### config.mk
export PLATFORM = ihp-sg13g2
export DESIGN_NAME = block_writer_flat
export DESIGN_NICKNAME = d
export VERILOG_FILES = /design/src/rtl/block_pkg.sv /design/src/rtl/block_writer_if.sv /design/src/rtl/beat_counter.sv /design/src/rtl/block_writer.sv /design/src/flat_wrapper.sv
export SDC_FILE = /design/constraint.sdc
export NUM_CORES = 1
export LEC_CHECK = 0
export ABC_AREA = 1
export BUFFER_PORTS_ARGS = -buffer_cell sg13g2_buf_2
export CAP_MARGIN = 5
export CORE_ASPECT_RATIO = 0.9
export CORE_MARGIN = 22
export CORE_UTILIZATION = 50
export DETAILED_ROUTE_END_ITERATION = 16
export GPL_ROUTABILITY_DRIVEN = 0
export PLACE_DENSITY_LB_ADDON = 0.08
export SLEW_MARGIN = 40
export SYNTH_ARGS = -nofsm -noshare
export SYNTH_HDL_FRONTEND = slang
export SYNTH_SLANG_ARGS = --single-unit
### constraint.sdc
create_clock -name clk -period 1.1 [get_ports clk]
set_input_delay 0 -clock clk [delete_from_list [all_inputs] [get_ports clk]]
set_output_delay 0 -clock clk [all_outputs]
set_load 0.02 [all_outputs]
### src/rtl/block_pkg.sv
// Shared constants and the FSM state type for the block write-back path.
package block_pkg;

    localparam int BLOCK_BYTES = 8;
    localparam int ADDR_W      = 16;
    localparam int OFF_W       = $clog2(BLOCK_BYTES);

    typedef enum logic [1:0] {
        IDLE  = 2'd0,
        WRITE = 2'd1,
        DONE  = 2'd2
    } state_t;

endpackage

### src/rtl/block_writer_if.sv
// Request / DRAM-write bundle for block_writer.
// Optional macro BLOCK_WRITER_BYTE_MASK_EN adds the per-byte valid mask.
interface block_writer_if #(
    parameter int ADDR_W      = block_pkg::ADDR_W,
    parameter int BLOCK_BYTES = block_pkg::BLOCK_BYTES
);
    localparam int OW = $clog2(BLOCK_BYTES);

    logic                     start;
    logic [8*BLOCK_BYTES-1:0] block_in;
    logic [ADDR_W-OW-1:0]     block_addr;
`ifdef BLOCK_WRITER_BYTE_MASK_EN
    logic [BLOCK_BYTES-1:0]   byte_valid;
`endif
    logic                     ready;
    logic                     done;
    logic                     mem_wr_en;
    logic [ADDR_W-1:0]        mem_addr;
    logic [7:0]               mem_data;

    // Requester side: issues blocks, observes the DRAM write stream.
    modport master (
`ifdef BLOCK_WRITER_BYTE_MASK_EN
        output byte_valid,
`endif
        output start, block_in, block_addr,
        input  ready, done, mem_wr_en, mem_addr, mem_data
    );

    // Writer side.
    modport slave (
`ifdef BLOCK_WRITER_BYTE_MASK_EN
        input  byte_valid,
`endif
        input  start, block_in, block_addr,
        output ready, done, mem_wr_en, mem_addr, mem_data
    );

endinterface

### src/rtl/beat_counter.sv
// Beat counter for block_writer: synchronous clear, count enable and a
// terminal-count flag so the FSM never relies on wrap-around.
module beat_counter #(
    parameter int W    = 4,
    parameter int TERM = 7
) (
    input  logic         clk,
    input  logic         reset_n,
    input  logic         clear,
    input  logic         enable,
    output logic [W-1:0] count,
    output logic         terminal
);

    // Clear wins over enable; async reset to zero.
    always_ff @(posedge clk or negedge reset_n) begin
        if (!reset_n)    count <= '0;
        else if (clear)  count <= '0;
        else if (enable) count <= count + W'(1);
    end

    assign terminal = (count == W'(TERM));

endmodule

### src/rtl/block_writer.sv
// block_writer: writes one cache block to DRAM one byte per cycle.
// Optional macro BLOCK_WRITER_BYTE_MASK_EN: beat k writes only when the
// captured byte_valid[k] is set; address/data still step every beat.
module block_writer #(
    parameter int ADDR_W      = block_pkg::ADDR_W,
    parameter int BLOCK_BYTES = block_pkg::BLOCK_BYTES
) (
    input logic           clk,
    input logic           reset_n,
    block_writer_if.slave bus
);
    import block_pkg::*;

    localparam int OW   = $clog2(BLOCK_BYTES);
    localparam int CW   = OW + 1;
    localparam int BA_W = ADDR_W - OW;

    state_t                   state, state_nxt;
    logic [8*BLOCK_BYTES-1:0] cap_data;
    logic [BA_W-1:0]          cap_addr;
    logic [BLOCK_BYTES-1:0]   cap_mask;
    logic [CW-1:0]            count, cnt_inc;
    logic                     terminal, accept, cnt_en;

    logic              ready_q, done_q, wr_en_q;
    logic [ADDR_W-1:0] addr_q;
    logic [7:0]        data_q;
    logic              ready_d, done_d, wr_en_d;
    logic [ADDR_W-1:0] addr_d;
    logic [7:0]        data_d;
    logic              first_en;

    assign accept  = (state == IDLE) && bus.start;
    assign cnt_en  = (state == WRITE) && !terminal;
    assign cnt_inc = count + CW'(1);

`ifdef BLOCK_WRITER_BYTE_MASK_EN
    logic [BLOCK_BYTES-1:0] in_mask;
    assign in_mask = bus.byte_valid;
`else
    logic [BLOCK_BYTES-1:0] in_mask;
    assign in_mask = '1;
`endif
    assign first_en = in_mask[0];

    // count holds the index of the beat currently on the mem_* outputs
    beat_counter #(.W(CW), .TERM(BLOCK_BYTES - 1)) u_cnt (
        .clk      (clk),
        .reset_n  (reset_n),
        .clear    (accept),
        .enable   (cnt_en),
        .count    (count),
        .terminal (terminal)
    );

    // State register.
    always_ff @(posedge clk or negedge reset_n) begin
        if (!reset_n) state <= IDLE;
        else          state <= state_nxt;
    end

    // Next-state: one DONE cycle after the terminal beat, then IDLE.
    always_comb begin
        state_nxt = state;
        case (state)
            IDLE:    if (bus.start) state_nxt = WRITE;
            WRITE:   if (terminal)  state_nxt = DONE;
            DONE:    state_nxt = IDLE;
            default: state_nxt = IDLE;
        endcase
    end

    // Capture the request on acceptance so later input changes are ignored.
    always_ff @(posedge clk or negedge reset_n) begin
        if (!reset_n) begin
            cap_data <= '0;
            cap_addr <= '0;
            cap_mask <= '0;
        end else if (accept) begin
            cap_data <= bus.block_in;
            cap_addr <= bus.block_addr;
            cap_mask <= in_mask;
        end
    end

    // Output next-values; beat 0 comes straight from the inputs at accept,
    // later beats from the captured copies. Addr/data hold otherwise.
    always_comb begin
        wr_en_d = 1'b0;
        done_d  = 1'b0;
        addr_d  = addr_q;
        data_d  = data_q;
        ready_d = (state_nxt == IDLE);
        case (state)
            IDLE: begin
                if (bus.start) begin
                    wr_en_d = first_en;
                    addr_d  = {bus.block_addr, {OW{1'b0}}};
                    data_d  = bus.block_in[7:0];
                end
            end
            WRITE: begin
                if (terminal) begin
                    done_d = 1'b1;
                end else begin
                    wr_en_d = cap_mask[cnt_inc[OW-1:0]];
                    addr_d  = {cap_addr, cnt_inc[OW-1:0]};
                    data_d  = cap_data[8*cnt_inc +: 8];
                end
            end
            default: ;
        endcase
    end

    // Output registers.
    always_ff @(posedge clk or negedge reset_n) begin
        if (!reset_n) begin
            ready_q <= 1'b1;
            done_q  <= 1'b0;
            wr_en_q <= 1'b0;
            addr_q  <= '0;
            data_q  <= '0;
        end else begin
            ready_q <= ready_d;
            done_q  <= done_d;
            wr_en_q <= wr_en_d;
            addr_q  <= addr_d;
            data_q  <= data_d;
        end
    end

    assign bus.ready     = ready_q;
    assign bus.done      = done_q;
    assign bus.mem_wr_en = wr_en_q;
    assign bus.mem_addr  = addr_q;
    assign bus.mem_data  = data_q;

endmodule

### src/flat_wrapper.sv
// flat-port wrapper written by rule: the top's interface ports become plain ports
module block_writer_flat import block_pkg::*;
#(
    parameter int ADDR_W      = block_pkg::ADDR_W,
    parameter int BLOCK_BYTES = block_pkg::BLOCK_BYTES
)
  (clk, reset_n, bus_start, bus_block_in, bus_block_addr, bus_ready, bus_done, bus_mem_wr_en, bus_mem_addr, bus_mem_data);
  block_writer_if #(.ADDR_W(ADDR_W), .BLOCK_BYTES(BLOCK_BYTES)) bus_i ();
  input logic clk;
  input logic reset_n;
  input wire logic [$bits(bus_i.start)-1:0] bus_start;
  input wire logic [$bits(bus_i.block_in)-1:0] bus_block_in;
  input wire logic [$bits(bus_i.block_addr)-1:0] bus_block_addr;
  output wire logic [$bits(bus_i.ready)-1:0] bus_ready;
  output wire logic [$bits(bus_i.done)-1:0] bus_done;
  output wire logic [$bits(bus_i.mem_wr_en)-1:0] bus_mem_wr_en;
  output wire logic [$bits(bus_i.mem_addr)-1:0] bus_mem_addr;
  output wire logic [$bits(bus_i.mem_data)-1:0] bus_mem_data;
  assign bus_i.start = bus_start;
  assign bus_i.block_in = bus_block_in;
  assign bus_i.block_addr = bus_block_addr;
  assign bus_ready = bus_i.ready;
  assign bus_done = bus_i.done;
  assign bus_mem_wr_en = bus_i.mem_wr_en;
  assign bus_mem_addr = bus_i.mem_addr;
  assign bus_mem_data = bus_i.mem_data;
  block_writer #(.ADDR_W(ADDR_W), .BLOCK_BYTES(BLOCK_BYTES)) u_core (.clk(clk), .reset_n(reset_n), .bus(bus_i));
endmodule
==> results.toml, run 1 <==
[outcome]
outcome = "complete, but fails checks"
violations = "max-fanout violations"

[sta]
hold_viol = 0
setup_viol = 0
rsz0062_at_grt = "yes"
drv_fanout = 1
post-route-period-util = 0.9694
fin_tns_setup_ns = 0
slew_violations = 0
worst_pin_slew_ns = 0.2304
holdWs_ns = 0.02021
final.setup_skew_ns = 0.009165
maxSlewHeadroom = 0.9081
finalCriticalPeriod_ns = 1.066
max_freq_mhz = 937.8

[logic_synthesis]
synth_warnings = 1
synthTopCellsByArea = "dfrbpq_1 (57%), mux2_1 (12%), nand2_1 (7.6%)"
yosys.area_share.simple = 0.1801
synth_compound_area_frac = 0.06639
yosysTopAreaCell = "dfrbpq_1"
syn_nets = 581
synthXorXnorAreaFrac = 0
synth_common_cells = "dfrbpq_1 (110), nand2_1 (99), mux2_1 (62)"
synth.most_common_cell = "dfrbpq_1"
synth_cell_type_count = 24
syn_area_um2 = 9511
muxShareOfSynthArea = 0.1183
synth_cells = 501
netlist.area_leader.share = 0.5666
seq_area_frac_synth = 0.5666
synth_comb_area_leader = "simple AND/OR/NAND/NOR gates"
synth-seq-cells = 110
synthFlopType = "dfrbpq_1"
syn_area_per_cell_um2 = 18.98

[route]
drcViolationCount = 0
route.metal4.wl_um = 279
top_layer_used = "Metal4"
num_vias = 4208
viasPerCell = 5.559
routedWlPerCell_um = 26.07
drt_wl_total_um = 19730
dr.first_iter.drc_count = 171
drt-metal2-wl_um = 10850
drt-pass1-iter-count = 4
ant_nets = 0
metal3_length_um = 8600

[power]
ir_drop_mv = 66.44
power-per-cell-area_nw_per_um2 = 1374
leakage_uw = 0.4753
power_uw = 17830

[global_route]
grt.total_usage = 0.08135
grt_max_degree = 17
grt_overflow_total = 0
grt_pass1_wl_um = 30910
first_global_vias = 4606
antenna_found_initial = 0

[layout]
drive_gt1_frac = 0.2959
antenna_cells = 0
synthToLayoutAreaGrowth_pct = 36.44
layout.nets = 837

[setup_path]
cp.required_ns = 1.28
cp-end-kind = "register"
arrival_ns = 1.24
critical_path_class = "reg -> reg"
cp-start-kind = "register"
path_max_fanout = 7

[floorplanning]
die_area_um2 = 33110
start_util = 0.5105
num_io_pins = 107
core_um2 = 18630
rows = 34
die_height_um = 174.8
die_w_um = 189.4
taps = 0

[clock_tree]
cts_root_buffer = "buf_8"
htreeDepth = 4
cts_tree = "done"
clock_latency_ns = 0.30
clkTransAtPathRegs_ns = 0.03
cts_buffers = 17
cts_buffer_depth = 2
cts_sinks = 110

[job]
cap_violations = 0

[place]
dp_hpwl_um = 14850
portBuffers = 106

[hold_path]
hold_class = "in -> reg"
-- timing repair --
action | 4_1_cts | 5_1_grt
resized for setup | 1 | 31
setup endpoints to repair | 3 | 42
hold buffers | 78 | 0
setup buffers | 0 | 5
endpoints found under the hold margin | 99 | 0
pin swaps | 0 | 8
-- placed cells by master (no fill, tap or decap) --
master,synthesis,final
nand3_1,29,29
nand2_1,99,99
nand2b_1,1,1
nor2_1,31,30
buf_4,7,7
mux2_1,62,62
inv_2,3,4
inv_4,2,2
a21oi_2,6,6
a21oi_1,26,26
nor2b_1,8,8
inv_8,1,1
nand2_2,24,24
buf_16,3,16
buf_2,12,133
buf_8,5,16
dfrbpq_1,110,108
inv_1,22,23
o21ai_1,34,34
nand4_1,1,1
buf_1,1,32
dfrbpq_2,0,2
nor3_1,2,2
nor2b_2,2,2
dlygate4sd3_1,0,78
nor2_2,10,11
-- stage by stage --
| step | utilization | cells | setup WS, ns | cell area [µm²] |
|---|---|---|---|---|
| after CTS | 0.6862 | 752 | 0.001350 | 12780 |
| final | 0.6965 | 757 | 0.03371 | 12980 |
| after global placement | 0.5769 | 655 | 0.005067 | 10750 |
| after global routing | 0.6965 | 757 | -0.01834 | 12980 |
| after detailed placement | 0.5769 | 655 | -0.01599 | 10750 |
| after floorplan | - | 501 | 0.1018 | 9511 |
-- kinds of logic (layout without fill, tap and decap cells) --
group                  count (synthesis)  count (layout)
DFF                                  110             110
and+or+nand+nor                      207             207
buffers and inverters                 56             312
muxes                                 62              62
AOI/OAI and AO/OA                     66              66
-- final timing paths --
| path | slack, ns | startpoint | cells after the start | endpoint |
|---|---|---|---|---|
| worst min register to register | 0.29 | u_core.bus.mem_addr[14] | 2 | u_core.bus.mem_addr[14] |
| worst min-delay path | 0.02 | bus_start | 4 | u_core.bus.ready |
| worst max-delay path | 0.03 | u_core.u_cnt.count[0] | 9 | u_core.bus.mem_data[6] |
| min in group asynchronous | 0.33 | reset_n | 2 | u_core.bus.mem_addr[9] |
| max in group asynchronous | 0.39 | reset_n | 4 | u_core.cap_data[39] |
| worst max register to register | 0.03 | u_core.u_cnt.count[0] | 9 | u_core.bus.mem_data[6] |
-- power breakdown --
part / switching [µW] / internal [µW]
registers: 686 / 8120
clock network: 1100 / 2180
logic: 2900 / 2840
-- flip-flops by register name (all words and copies together) (netlist names) --
name	cells
u_core.cap_data	64
u_core.bus.mem_addr	16
u_core.cap_addr	13
u_core.bus.mem_data	8
u_core.u_cnt.count	4
u_core.bus.done	1
u_core.bus.mem_wr_en	1
u_core.bus.ready	1
u_core.cap_mask	1
u_core.state	1
-- layer usage --
metal / global-route usage / vias to the layer above
Metal1: - / 2253
Metal2: 0.2035 / 1911
Metal3: 0.1302 / 44
Metal4: 0 / 0
Metal5: 0 / -
-- worst max-delay path: stages, from the launching register on --
cell and delay, ns:
dfrbpq_2 0.20, buf_8 0.09, nand2_1 0.05, nand2_1 0.11
nand2_1 0.08, buf_2 0.13, nor2b_1 0.05, nand2_1 0.04
nand3_1 0.13, a21oi_2 0.08
-- cell type report --
type | count | area [µm²]
inverters | 28 | 183.3
multi-input cells | 335 | 3473
fillers | 847 | 5654
clock buffers | 17 | 749.3
clock inverters | 2 | 10.89
flip-flops and latches | 110 | 5392
repair buffers | 265 | 3168
No activity file was read; power rests on OpenSTA's default activity.
==> run 2: changes to the inputs <==
CORE_ASPECT_RATIO = 1.2   (was 0.9)
SETUP_SLACK_MARGIN = 0.1   (was not set)
SKIP_LAST_GASP = 1   (was not set)
==> run 2 against run 1 <==
  * The run still ends with max-fanout violations unresolved
  * Core utilization up 1.7 points
  * Routed wire length is 3.5% lower
  * Critical path type unchanged
  * Count of clock-buffer cells in the layout unchanged
  * First-iteration DRC count down 22%
  * Via count is 0.26% lower
  * Die area increased by 0.10%
  * Critical endpoint is now u_core.bus.mem_addr[7]
  * Register-to-register slack worse by 0.02 ns
  * Flip-flop and latch count did not move
==> results.toml, run 2 (synthesis gave the netlist of run 1 again) <==
[layout]
multi_input_area_um2 = 3502
antenna_cells = 0
layout.nets = 850
final_common_cell = "buf_2"
layout_common_cells = "buf_2 (124), dfrbpq_1 (107), nand2_1 (91), dlygate4sd3_1 (78), mux2_1 (62)"
synthToLayoutAreaGrowth_pct = 39.16
largest_register_ffs = 64
drive_gt1_frac = 0.2974
regArea_um2 = 5394
regMostFlops = "u_core.cap_data"
fillers = 795
final_area_um2 = 13240

[setup_path]
path_max_fanout = 7
arrival_ns = 1.24
endpoint = "u_core.bus.mem_addr[7]"
reg2regPathDepth = 9
cp-end-kind = "register"
r2r-start = "u_core.u_cnt.count[0]"
cp.required_ns = 1.25
critical_path_class = "reg -> reg"
cp-start-kind = "register"
crit_path_start = "u_core.u_cnt.count[0]"
r2r_slack_ns = 0.01
reg2reg_to = "u_core.bus.mem_addr[7]"

[place]
placed_area_um2 = 10790
dp_hpwl_um = 14520
dp_slack_ns = 0.02425
portBuffers = 106

[route]
drt-pass1-iter-count = 4
drcViolationCount = 0
num_vias = 4197
dr.first_iter.drc_count = 133
drt_wl_total_um = 19040
routedWlPerCell_um = 24.72
viasPerCell = 5.451
ant_nets = 0

[sta]
final.setup_skew_ns = 0.006627
maxSlewHeadroom = 0.9138
setup_viol = 0
hold_viol = 0
finalCriticalPeriod_ns = 1.086
slew_violations = 0
drv_fanout = 1
worst_pin_slew_ns = 0.2161
rsz0062_at_grt = "yes"
max_freq_mhz = 920.7
worst_slack_ns = 0.01385
post-route-period-util = 0.9874

[hold_path]
hold_class = "in -> reg"

[floorplanning]
core_um2 = 18540
num_io_pins = 107
rows = 39
taps = 0
die_area_um2 = 33150
die_height_um = 195.1
start_util = 0.5130
die_w_um = 169.9

[clock_tree]
cts_tree = "done"
cts_root_buffer = "buf_8"
cts_buffers = 17
clock_latency_ns = 0.30
cts_buffer_depth = 2
htreeDepth = 4
cts_sinks = 110
clkTransAtPathRegs_ns = 0.03

[outcome]
outcome = "complete, but fails checks"
violations = "max-fanout violations"

[power]
ir_drop_mv = 40.38
power-per-cell-area_nw_per_um2 = 1363
leakage_uw = 0.4640

[global_route]
first_global_vias = 4594
grt_max_degree = 17
antenna_found_initial = 0
grt_pass1_wl_um = 29640
grt_overflow_total = 0
grt.total_usage = 0.07797

[job]
cap_violations = 0
## run 2: cell count changes in the layout (fill, tap and decap cells not counted), moves of 2 or more
cell and delta:
nand2_2 +8, buf_4 -2, buf_16 +2, buf_2 -9, buf_8 +5, nand2_1 -8
buf_1 +17
## run 2: cell type report
class	instances	share of cell area
inverters	28	0.01439
repair buffers	278	0.2561
flip-flops and latches	110	0.4075
clock inverters	2	0.0008225
multi-input cells	335	0.2646
clock buffers	17	0.05661
## run 2: metrics by stage
step | TNS [ns] | utilization | total power (µW) | instances | hold WS, ns
2_1_floorplan | 0 | - | 12490 | 501 | 0.09701
3_3_place_gp | 0 | 0.5820 | 13990 | 654 | 0.1856
3_5_place_dp | 0 | 0.5820 | 14100 | 654 | 0.1934
4_1_cts | 0 | 0.6985 | 17770 | 756 | 0.03677
5_1_grt | -0.5318 | 0.7139 | 18980 | 770 | 0.05668
6_report | 0 | 0.7139 | 18050 | 770 | 0.05194
## run 2: report_power, final
group	internal, µW	total, µW	switching (µW)
Sequential	8120	8830	706
Clock	2180	3260	1080
Combinational	3050	5960	2910
## run 2: worst max-delay path: stages (launching register included)
cell and delay (ns):
dfrbpq_2 0.20, nand3_1 0.11, buf_1 0.11, nor2_2 0.07, nand2_2 0.05, nand2_2 0.11
buf_2 0.12, buf_8 0.08, nand2_2 0.04, o21ai_1 0.06
## run 2: timing repair
action                                  CTS  global route
hold buffers                             78             0
setup buffers                             5            14
resized for setup                        22            26
pin swaps                                 8            12
hold endpoints to repair                101             0
endpoints found under the setup margin   43            45
## run 2: worst min path at each step
stage	slack, ns	from	cells after the start	endpoint
finish	0.05	bus_start	4	u_core.bus.ready
floorplan	0.1	reset_n	0	u_core.bus.done
detailed placement	0.19	bus_block_in[44]	2	u_core.cap_data[44]
global route	0.06	bus_start	5	u_core.u_cnt.count[3]
CTS	0.04	bus_start	5	u_core.u_cnt.count[3]
global placement	0.19	bus_block_in[19]	3	u_core.cap_data[19]
## run 2: routing by layer
metal | wire length, µm | up-vias | GRT usage
Metal3 | 8257 | 50 | 0.1246
Metal4 | 281 | 0 | 0
Metal1 | - | 2280 | -
Metal5 | 0 | - | 0
Metal2 | 10500 | 1867 | 0.1945
==> run 3: changes to the inputs <==
ABC_AREA = not set   (was 1)
CORE_UTILIZATION = 49   (was 50)
SKIP_CTS_REPAIR_TIMING = 1   (was not set)
==> run 3 against run 2 <==
  * The flow still finishes with violations (max-fanout violations)
  * First-iteration DRC count rose by 35%
  * Critical endpoint is now u_core.bus.mem_addr[6]
  * Via count fell by 15%
  * Final cell count fell by 18%
==> results.toml, run 3 <==
[outcome]
outcome = "complete, but fails checks"
violations = "max-fanout violations"

[place]
placed_area_um2 = 10160
dp_hpwl_um = 13350
dp_cells = 525
portBuffers = 106

[power]
power_uw = 18210
ir_drop_mv = 15.79
leakage_uw = 0.4319
power-per-cell-area_nw_per_um2 = 1440

[setup_path]
arrival_ns = 1.22
path_cells = "inv_1 -> a221oi_1 -> nor2_2 -> buf_8 -> buf_8 -> o21ai_1"
path_max_fanout = 7
crit_top_cell = "buf_8"
cp-end-kind = "register"
cp-start-kind = "register"
max_stage_delay_ns = 0.22
cp.required_ns = 1.26
slowest_stage = "a221oi_1"
reg2regPathDepth = 6
r2r_slack_ns = 0.04
critical_path_class = "reg -> reg"

[route]
drcViolationCount = 0
routedWlPerCell_um = 28.39
ant_nets = 0
viasPerCell = 5.641
drt_wl_total_um = 17940
drt-pass1-iter-count = 4
num_vias = 3565
dr.first_iter.drc_count = 179

[global_route]
antenna_found_initial = 0
grt.total_usage = 0.07284
grt_overflow_total = 0
grt_max_degree = 17
grt_pass1_wl_um = 25580
first_global_vias = 3680

[logic_synthesis]
syn_area_um2 = 8727
netlist.area_leader.share = 0.6175
synth_comb_area_leader = "multiplexers"
synthFlopType = "dfrbpq_1"
synth-seq-cells = 110
synth_cell_type_count = 23
synth.most_common_cell = "dfrbpq_1"
synthXorXnorAreaFrac = 0.006653
yosysTopAreaCell = "dfrbpq_1"
syn_nets = 450
synth_warnings = 1
yosys.area_share.simple = 0.06217
synth_cells = 370
synthTopCellsByArea = "dfrbpq_1 (62%), mux2_1 (16%), mux4_1 (4.4%)"
seq_area_frac_synth = 0.6175
synth_compound_area_frac = 0.08123
muxShareOfSynthArea = 0.2058
syn_area_per_cell_um2 = 23.59
synth_common_cells = "dfrbpq_1 (110), mux2_1 (78), o21ai_1 (35)"

[job]
cap_violations = 0

[floorplanning]
num_io_pins = 107
die_height_um = 190.2
die_w_um = 165.8
taps = 0
rows = 38
die_area_um2 = 31540
core_um2 = 17440
start_util = 0.5003

[layout]
synthToLayoutAreaGrowth_pct = 44.93
antenna_cells = 0
layout_common_cells = "buf_2 (119), dfrbpq_1 (107), dlygate4sd3_1 (79), mux2_1 (78), buf_1 (39)"
final_area_um2 = 12650
layout.nets = 712
largest_register_ffs = 64
drive_gt1_frac = 0.3022
fin_cells = 632
final_common_cell = "buf_2"
fin_util = 0.7251
regMostFlops = "u_core.cap_data"

[sta]
rsz0062_at_grt = "yes"
slew_violations = 0
final.setup_skew_ns = 0.009570
max_freq_mhz = 944.0
setup_viol = 0
hold_viol = 0
worst_pin_slew_ns = 0.2399
maxSlewHeadroom = 0.9043
fin_tns_setup_ns = 0
drv_fanout = 1
post-route-period-util = 0.9630
finalCriticalPeriod_ns = 1.059

[clock_tree]
cts_root_buffer = "buf_8"
cts_sinks = 110
cts_buffer_depth = 2
clkTransAtPathRegs_ns = 0.03
clock_latency_ns = 0.30
htreeDepth = 4
cts_buffers = 17
cts_tree = "done"

[hold_path]
min_path_cells = 3
hold_class = "in -> reg"
[run 3: cell type report]
cell class / instances / area, µm²
sequential: 110 / 5394
inverter: 6 / 32.66
multi-input combinational: 230 / 3193
clock inverter: 2 / 10.89
clock buffer: 17 / 749.3
fill: 701 / 4795
timing repair buffer: 267 / 3268
[run 3: report_power, final]
part           internal (µW)  switching [µW]
clock network           2180            1090
registers               8190             696
logic                   3520            2540
[run 3: logic make-up after synthesis]
kind of cell	count (synthesis)
xor+xnor	4
mux	88
flops	110
simple gates	64
buf+inv	30
compound gates	74
[run 3: per-stage QoR]
stage                     hold WS [ns]  worst slack [ns]
after CTS                      -0.1300          -0.01110
after floorplan                0.09701          0.001671
final                           0.2493           0.04067
after global placement          0.1885           0.01943
after global routing            0.2230         -0.001555
after detailed placement        0.1902          -0.01398
[run 3: final timing paths]
kind / startpoint / endpoint
max in group asynchronous: reset_n / u_core.bus.mem_addr[6]
worst max register to register: u_core.state[0] / u_core.bus.mem_addr[6]
worst min-delay path: bus_block_in[53] / u_core.cap_data[53]
worst max-delay path: u_core.state[0] / u_core.bus.mem_addr[6]
worst min register to register: u_core.bus.mem_addr[4] / u_core.bus.mem_addr[4]
min in group asynchronous: reset_n / u_core.cap_data[27]
[run 3: worst max-delay path, delay by kind of cell, from the launching register on]
| family | cells | cell delay, ns |
|---|---|---|
| compound gates | 2 | 0.32 |
| buf+inv | 3 | 0.26 |
| flops | 1 | 0.21 |
| simple gates | 1 | 0.13 |
[run 3: per-layer routing]
layer / wire, µm / vias up / part of all wire / track usage
Metal1: - / 1942 / - / -
Metal4: 78 / 0 / 0.0043 / 0
Metal3: 7358 / 24 / 0.41 / 0.1133
Metal5: 0 / - / 0 / 0
Metal2: 10510 / 1599 / 0.59 / 0.1873
